## src/rtl/fc_pkg.sv

```systemverilog
// Shared defaults, FSM state type and index-width helper for the FC input loader.
package fc_pkg;

    localparam int unsigned FC_WIDTH = 8;
    localparam int unsigned FC_IN    = 128;

    typedef enum logic {
        FILL = 1'b0,
        HOLD = 1'b1
    } fc_state_t;

    // Never returns zero, so a one-element vector still has a legal index register.
    function automatic int unsigned idx_w(input int unsigned n);
        return (n > 1) ? $clog2(n) : 1;
    endfunction

endpackage

```

## src/rtl/fc_frame_counter.sv

```systemverilog
// Element index within the current frame, plus frame-complete and frame-length error detect.
module fc_frame_counter
    import fc_pkg::*;
#(
    parameter  int unsigned IN = FC_IN,
    localparam int unsigned IW = idx_w(IN)
) (
    input  logic          clk,
    input  logic          rst_n,
    input  logic          inc,
    input  logic          last,
    output logic [IW-1:0] idx,
    output logic          frame_done,
    output logic          short_err,
    output logic          len_err
);

    logic at_end;

    assign at_end     = (idx == IW'(IN - 1));
    assign frame_done = inc && at_end;
    assign short_err  = inc && last && !at_end;
    // Early s_last and a missing s_last on the final element are both length errors.
    assign len_err    = inc && (last != at_end);

    always_ff @(posedge clk or negedge rst_n) begin
        if (!rst_n) begin
            idx <= '0;
        end else if (inc) begin
            if (at_end || last) begin
                idx <= '0;
            end else begin
                idx <= idx + 1'b1;
            end
        end
    end

endmodule

```

## src/rtl/fc_in_loader.sv

```systemverilog
// Serial-to-parallel activation loader feeding an FC layer.
// Define FC_IN_LOADER_PINGPONG_EN for two alternating buffers; default is a single buffer.
module fc_in_loader
    import fc_pkg::*;
#(
    parameter int unsigned WIDTH = FC_WIDTH,
    parameter int unsigned IN    = FC_IN
) (
    input  logic             clk,
    input  logic             rst_n,
    input  logic             s_valid,
    output logic             s_ready,
    input  logic [WIDTH-1:0] s_data,
    input  logic             s_last,
    output logic [WIDTH-1:0] x [0:IN-1],
    output logic             x_valid,
    input  logic             x_ready,
    output logic             err_len
);

    localparam int unsigned IW = idx_w(IN);

    logic          s_ready_int;
    logic          s_hs;
    logic          v_hs;
    logic [IW-1:0] idx;
    logic          frame_done;
    logic          short_err;
    logic          len_err;

    // s_ready is forced low while reset is asserted, high as soon as it releases.
    assign s_ready = s_ready_int && rst_n;
    assign s_hs    = s_valid && s_ready;
    assign v_hs    = x_valid && x_ready;

    fc_frame_counter #(
        .IN (IN)
    ) u_cnt (
        .clk        (clk),
        .rst_n      (rst_n),
        .inc        (s_hs),
        .last       (s_last),
        .idx        (idx),
        .frame_done (frame_done),
        .short_err  (short_err),
        .len_err    (len_err)
    );

    always_ff @(posedge clk or negedge rst_n) begin
        if (!rst_n) begin
            err_len <= 1'b0;
        end else begin
            err_len <= len_err;
        end
    end

`ifdef FC_IN_LOADER_PINGPONG_EN

    fc_state_t        bstate     [2];
    fc_state_t        bstate_nxt [2];
    logic             wsel;
    logic             rsel;
    logic [WIDTH-1:0] mem [2][0:IN-1];

    always_ff @(posedge clk or negedge rst_n) begin
        if (!rst_n) begin
            bstate[0] <= FILL;
            bstate[1] <= FILL;
            wsel      <= 1'b0;
            rsel      <= 1'b0;
        end else begin
            bstate[0] <= bstate_nxt[0];
            bstate[1] <= bstate_nxt[1];
            if (frame_done) wsel <= ~wsel;
            if (v_hs)       rsel <= ~rsel;
        end
    end

    // Fill and drain pointers each toggle on their own handshake, so frames leave in arrival order
    // and a drain plus a completion in the same cycle simply swap the two buffers.
    always_comb begin
        s_ready_int   = (bstate[wsel] == FILL);
        x_valid       = (bstate[rsel] == HOLD);
        bstate_nxt[0] = bstate[0];
        bstate_nxt[1] = bstate[1];
        for (int unsigned b = 0; b < 2; b++) begin
            if (frame_done && (wsel == b[0])) bstate_nxt[b] = HOLD;
            if (v_hs && (rsel == b[0]))       bstate_nxt[b] = FILL;
        end
    end

    always_ff @(posedge clk) begin
        if (s_hs && !short_err) begin
            mem[wsel][idx] <= s_data;
        end
    end

    always_comb begin
        for (int unsigned k = 0; k < IN; k++) begin
            x[k] = mem[rsel][k];
        end
    end

`else

    fc_state_t        state;
    fc_state_t        state_nxt;
    logic [WIDTH-1:0] mem [0:IN-1];

    always_ff @(posedge clk or negedge rst_n) begin
        if (!rst_n) begin
            state <= FILL;
        end else begin
            state <= state_nxt;
        end
    end

    always_comb begin
        state_nxt   = state;
        s_ready_int = 1'b0;
        x_valid     = 1'b0;
        case (state)
            FILL: begin
                s_ready_int = 1'b1;
                if (frame_done) state_nxt = HOLD;
            end
            HOLD: begin
                x_valid = 1'b1;
                if (x_ready) state_nxt = FILL;
            end
            default: state_nxt = FILL;
        endcase
    end

    always_ff @(posedge clk) begin
        if (s_hs && !short_err) begin
            mem[idx] <= s_data;
        end
    end

    always_comb begin
        for (int unsigned k = 0; k < IN; k++) begin
            x[k] = mem[k];
        end
    end

`endif

endmodule

```

## config.mk

```make
export PLATFORM = asap7
export DESIGN_NAME = fc_in_loader
export DESIGN_NICKNAME = d
export VERILOG_FILES = /design/src/rtl/fc_pkg.sv /design/src/rtl/fc_frame_counter.sv /design/src/rtl/fc_in_loader.sv
export SDC_FILE = /design/constraint.sdc
export NUM_CORES = 1
export LEC_CHECK = 0
export BUFFER_PORTS_ARGS = -buffer_cell BUFx2_ASAP7_75t_R
export CAP_MARGIN = 0
export CORE_AREA = 1 1 34.9 35.1
export CORNER = TC
export CTS_CLUSTER_SIZE = 25
export DETAILED_ROUTE_END_ITERATION = 7
export DIE_AREA = 0 0 35.9 36.1
export GPL_TIMING_DRIVEN = 0
export PLACE_DENSITY = 0.74
export REMOVE_ABC_BUFFERS = 1
export SLEW_MARGIN = 10
export SYNTH_ARGS = -nofsm -noshare
export SYNTH_HDL_FRONTEND = slang
export SYNTH_SLANG_ARGS = --single-unit
export TNS_END_PERCENT = 50
```

## constraint.sdc

```tcl
# times in ps, capacitances in fF
create_clock -name clk -period 310 [get_ports clk]
set_input_delay 15.5 -clock clk [delete_from_list [all_inputs] [get_ports clk]]
set_output_delay 15.5 -clock clk [all_outputs]
set_load 0.5 [all_outputs]
```

Word-level counts from Yosys, hierarchy flattened
Memories as Yosys holds them, arrays and structs flattened.
Index checks and enable logic that the tools add are counted.
{"block": "word_totals", "ramBits": 1024, "word_cells": 26, "output_inout_bits": 1027, "register_bits": 9, "in_bits": 13, "romBits": 0, "latchBits": 0, "memories": 1}
{"name": "mem", "depth": 128, "width": 8, "read_ports": 128, "rd_clocked_by_memory_dff": 0, "wr": 1, "line_no": "fc_in_loader.sv:108", "text": "logic [WIDTH-1:0] mem [0:IN-1];"}
{"block": "classes", "reduce_logical": 10, "muxes": 8, "n_bitwise": 1, "addsub": 1, "n_lt_le_gt_ge": 0, "multipliers": 0, "shift": 0, "n_eq_ne": 2, "div_mod_pow": 0}
{"cell": "7-bit by 1-bit adder with 7-bit output (second input constant)", "count": 1}
{"cell": "7-bit == test (second input constant)", "count": 1}
{"cell": "1-bit logical AND", "count": 7}
{"cell": "7-bit 2-to-1 mux", "count": 1}
{"cell": "1-bit 2-to-1 mux", "count": 6}
{"cell": "1-bit logical NOT", "count": 2}
{"cell": "1-bit one-hot mux with 2 select lines", "count": 1}
{"cell": "1-bit logical OR", "count": 1}
{"cell": "1-bit inequality test", "count": 1}
{"cell": "1-bit inverter", "count": 1}

Longest topological paths before layout
{"block": "logic_depth", "depth_word": 9, "mapped_depth": 8, "depth_no_buf": 4}

Hierarchy
Synthesis repeated with hierarchy kept, for this count alone.
{"block": "unflattened", "cells_unflattened": 4716, "area_unflattened_um2": 584.264}
{"mod": "fc_in_loader", "cells_per_inst": 4665, "area_per_inst_um2": 577.922, "n_inst": 1, "seq_area_each_um2": 299.357}
{"mod": "fc_frame_counter", "cells_per_inst": 51, "area_per_inst_um2": 6.342, "n_inst": 1, "seq_area_each_um2": 2.654}

Least setup slack after synthesis
Ideal clock, no wire load.
{"block": "synth_timing", "path_type": "flip-flop to flip-flop", "startpoint": "register u_cnt.idx[5]", "endpoint": "memory mem[124][0] in the netlist's numbering", "required_ps": 290.2, "synth_period_minus_slack_ps": 283.6, "path_stages_with_launch": 7, "path_buffers": 2, "slack_ps": 26.4, "setup_time_ps": 19.8, "arrival_ps": 263.8, "cell_sequence": "DFFASRHQNx1 > BUFx4f > OR4x1 > AOI211x1 > BUFx3 > AND3x1 > AO21x2"}
{"block": "synth_via", "elab_chain_len": 7}
{"element": "from (decl)", "line_no": "fc_frame_counter.sv:12", "text": "output logic [IW-1:0] idx,"}
{"element": "from (signal assigned)", "line_no": "fc_frame_counter.sv:33", "text": "idx <= idx + 1'b1;"}
{"element": "7-bit == test", "line_no": "fc_frame_counter.sv:20", "text": "assign at_end = (idx == IW'(IN - 1));"}
{"element": "1-bit logical NOT", "line_no": "fc_frame_counter.sv:22", "text": "assign short_err = inc && last && !at_end;"}
{"element": "1-bit logical AND", "line_no": "fc_frame_counter.sv:22"}
{"element": "1-bit logical NOT", "line_no": "fc_in_loader.sv:136", "text": "if (s_hs && !short_err) begin"}
{"element": "1-bit logical AND", "line_no": "fc_in_loader.sv:136"}
{"element": "1-bit 2-to-1 mux", "line_no": "fc_in_loader.sv:136"}
{"element": "1-bit 2-to-1 mux (not written as such)", "line_no": "fc_in_loader.sv:137", "text": "mem[idx] <= s_data;"}
{"element": "to (decl)", "line_no": "fc_in_loader.sv:108"}
Several ways; a longest one is shown, not always the timed one.

Final worst setup path
{"block": "layout_timing", "startpoint": "register state", "endpoint": "memory mem[109][5] in the netlist's numbering"}
{"block": "layout_via", "elab_chain_len": 9}
{"element": "from (decl)", "line_no": "fc_in_loader.sv:106", "text": "fc_state_t state;"}
{"element": "from (signal assigned)", "line_no": "fc_in_loader.sv:114", "text": "state <= state_nxt;"}
{"element": "1-bit 2-to-1 mux *", "line_no": "fc_in_loader.sv:122", "text": "case (state)"}
{"element": "1-bit logical AND *", "line_no": "fc_in_loader.sv:32", "text": "assign s_ready = s_ready_int && rst_n;"}
{"element": "1-bit logical AND *", "line_no": "fc_in_loader.sv:33", "text": "assign s_hs = s_valid && s_ready;"}
{"element": "1-bit logical AND (2 in series)", "line_no": "fc_frame_counter.sv:22"}
{"element": "1-bit logical NOT", "line_no": "fc_in_loader.sv:136"}
{"element": "1-bit logical AND *", "line_no": "fc_in_loader.sv:136"}
{"element": "1-bit 2-to-1 mux *", "line_no": "fc_in_loader.sv:136"}
{"element": "1-bit 2-to-1 mux (not written as such) *", "line_no": "fc_in_loader.sv:137"}
Every way passes the cells marked *; elsewhere a longest branch is shown, timed or not.

==> reports/results.ini <==
[logic_synthesis]
synth_top_area_cell = DFFHQNx1
synth_top_area_share_pct = 53.7
post_synth.cell_area_avg_sq_um = 0.144
async_flop_share_pct = 0.871
synthesis.area_sq_um = 556
synth_ff_type = DFFHQNx1
ys_warn_count = 1
ys_ff_latch = 1033
ys_seq_area_share_pct = 54.3
synth_area_leaders = DFFHQNx1 (54%), OAI22x1 (22%), INVx1 (8.1%)
yosysUniqueCellTypes = 34
syn_inst = 3849

[power]
p_clk_share_pct = 34.0
power.total_uw = 8280
switching_share_pct = 24.6
p_sw_uw = 2040
peakVddDrop_mv = 5.64
power_frac_seq_pct = 54.2
power.internal_uw = 6240
power.density_mw_per_mm2 = 11400
power_frac_comb_pct = 11.8
leakagePower_uw = 0.886

[finish]
layout_commonest_cell = BUFx2
drive_gt1_share_pct = 37.2
syn_to_final_growth_pct = 31.1
fillers = 5303
final_cell_mix = BUFx2 (1,091), INVx1 (1,026), DFFHQNx1 (1,024)
nets = 5221
seq_area_sq_um = 302
multiInputGateArea_sq_um = 200
n_antenna_cell = 0

[timing]
min_period_ps = 339
final.period_utilization_pct = 109
timing.hold.ws_ps = 7.29
drv_slew = 0
worst_slack_ps = -29.2
fin_tns_setup_ps = -5453
worst_pin_slew_ps = 120
setup_viol = 508
fmax_mhz = 2950
skew_ps = 10.6
hold_violations = 0
rsz0062_at_grt = true
slew_headroom_pct = 62.4

[worst_setup_path]
end_kind = register
critPathMaxFanout = 8
cp-start-kind = register
arrival_ps = 431
crit_type = reg -> reg
required_ps = 402

[global_route]
overflow = 0
grt_max_degree = 40
grt_pass1_wl_um = 25600
gr-usage-all-layers_pct = 16.5
grt_pass1_vias = 37200

[die]
pin_count = 1040
dieArea_sq_mm = 0.00130
die_h_um = 36.1
rows = 126
core-area_sq_mm = 0.00115
initial_core_util_pct = 48.3
die_width_um = 35.9

[drt]
drc = 0
drt_first_pass_iters = 4
wl_um = 19500
num_vias = 44800
drtAntennaViolNets = 0
wl_per_cell_um = 3.51
avgViaCountPerCell = 8.05
drt_iter0_markers = 1123

[place]
pre_cts_ws_ps = -262
port_buffers = 1039
hpwl_um = 13200
gp_congestion = 0.592

[clocking]
clock_path_buffers = 3
clock_latency_ps = 106
path_clk_slew_ps = 20
numClockSinks = 1033
cts_tree = done
numCtsBuffers = 52
htree_levels = 2
root_buffer = BUFx8

[run_status]
outcome = complete, but fails checks
violations = negative setup slack

[job]
cap_violations = 0

[worst_hold_path]
hp-class = in -> reg

synth_stat cells, types with 4 or more instances:
library cell  instances
AND3x1              205
NOR2x2               24
DFFASRHQNx1           9
NAND2x2               4
OAI22x1             839
OR5x1                 4
OR4x1                11
BUFx3                94
AO21x2               56
AO21x1              125
DFFHQNx1           1024
NAND2x1             148
OA21x2               14
AND4x1               19
INVx1              1031
BUFx2               146
NOR2x1               12
AND2x4               30
AND2x2               30
flip-flops by register name, indices dropped and copies added (netlist names):
name / cells
u_cnt.idx: 7
err_len: 1
mem: 1024
state: 1
stage by stage:
step / cells / cell area (sq um) / utilization [%]
6_report: 5565 / 729 / 63.3
5_1_grt: 5565 / 729 / 63.3
4_1_cts: 5418 / 707 / 61.4
3_5_place_dp: 5098 / 644 / 55.9
3_3_place_gp: 4965 / 621 / 53.9
2_1_floorplan: 3610 / 536 / -
power groups by stage:
stage	clock network (uW)	logic, uW	registers, uW
2_1_floorplan	0	343	4620
3_3_place_gp	0	715	4640
3_5_place_dp	0	763	4640
4_1_cts	2800	909	4490
5_1_grt	2910	1010	4490
6_report	2820	974	4490
worst max-delay path: stages (launching register included):
cell and delay (ps):
DFFASRHQNx1 78, NAND3x2 19, BUFx3 23, OR5x2 53, BUFx6f 24, BUFx12f 18, BUFx12f 17, BUFx12f 17
BUFx12f 17, NOR2x2 28, OAI22x1 20
worst paths after layout:
path	slack, ps	start	end	cells after the start
max in group asynchronous	256	rst_n	state	7
worst max register to register	-29	state	mem[109][5]	10
worst max-delay path	-29	state	mem[109][5]	10
min in group asynchronous	23	rst_n	err_len	7
worst min-delay path	7	s_data[1]	mem[49][1]	4
worst min register to register	51	mem[0][6]	mem[0][6]	1
layout make-up:
cell class | instances | area share (%)
inverter | 1034 | 6.24
clock buffer | 83 | 2.87
timing repair buffer | 1531 | 20.4
sequential | 1033 | 41.4
multi-input combinational | 1547 | 27.5
clock inverter | 12 | 0.268
tap | 316 | 1.26
tie | 9 | 0.0540
logic make-up after synthesis:
group | count (synthesis) | share of synthesized area [%]
flops | 1033 | 54.3
simple gates | 495 | 8.57
xor+xnor | 1 | 0.0289
other cells | 1 | 0.00787
compound gates | 1038 | 25.4
buf+inv | 1281 | 11.7
routing by layer:
layer	share of wire (%)	wire length, um	vias up	track usage, %
M1	-	-	15200	-
M3	45	8870	4584	31.7
M6	0.082	16	6	0
M4	19	3630	780	8.31
M7	0.092	18	-	0.0768
M5	3.9	759	18	3.93
M2	32	6240	24200	37.3
timing repair:
action | 4_1_cts | 5_1_grt
resized for setup | 305 | 238
pin swaps | 111 | 144
setup endpoints to repair | 1031 | 931
cloned | 17 | 28
hold buffers | 36 | 6
setup buffers | 182 | 149
endpoints found under the hold margin | 120 | 41
(Power assumes the default switching activity.)
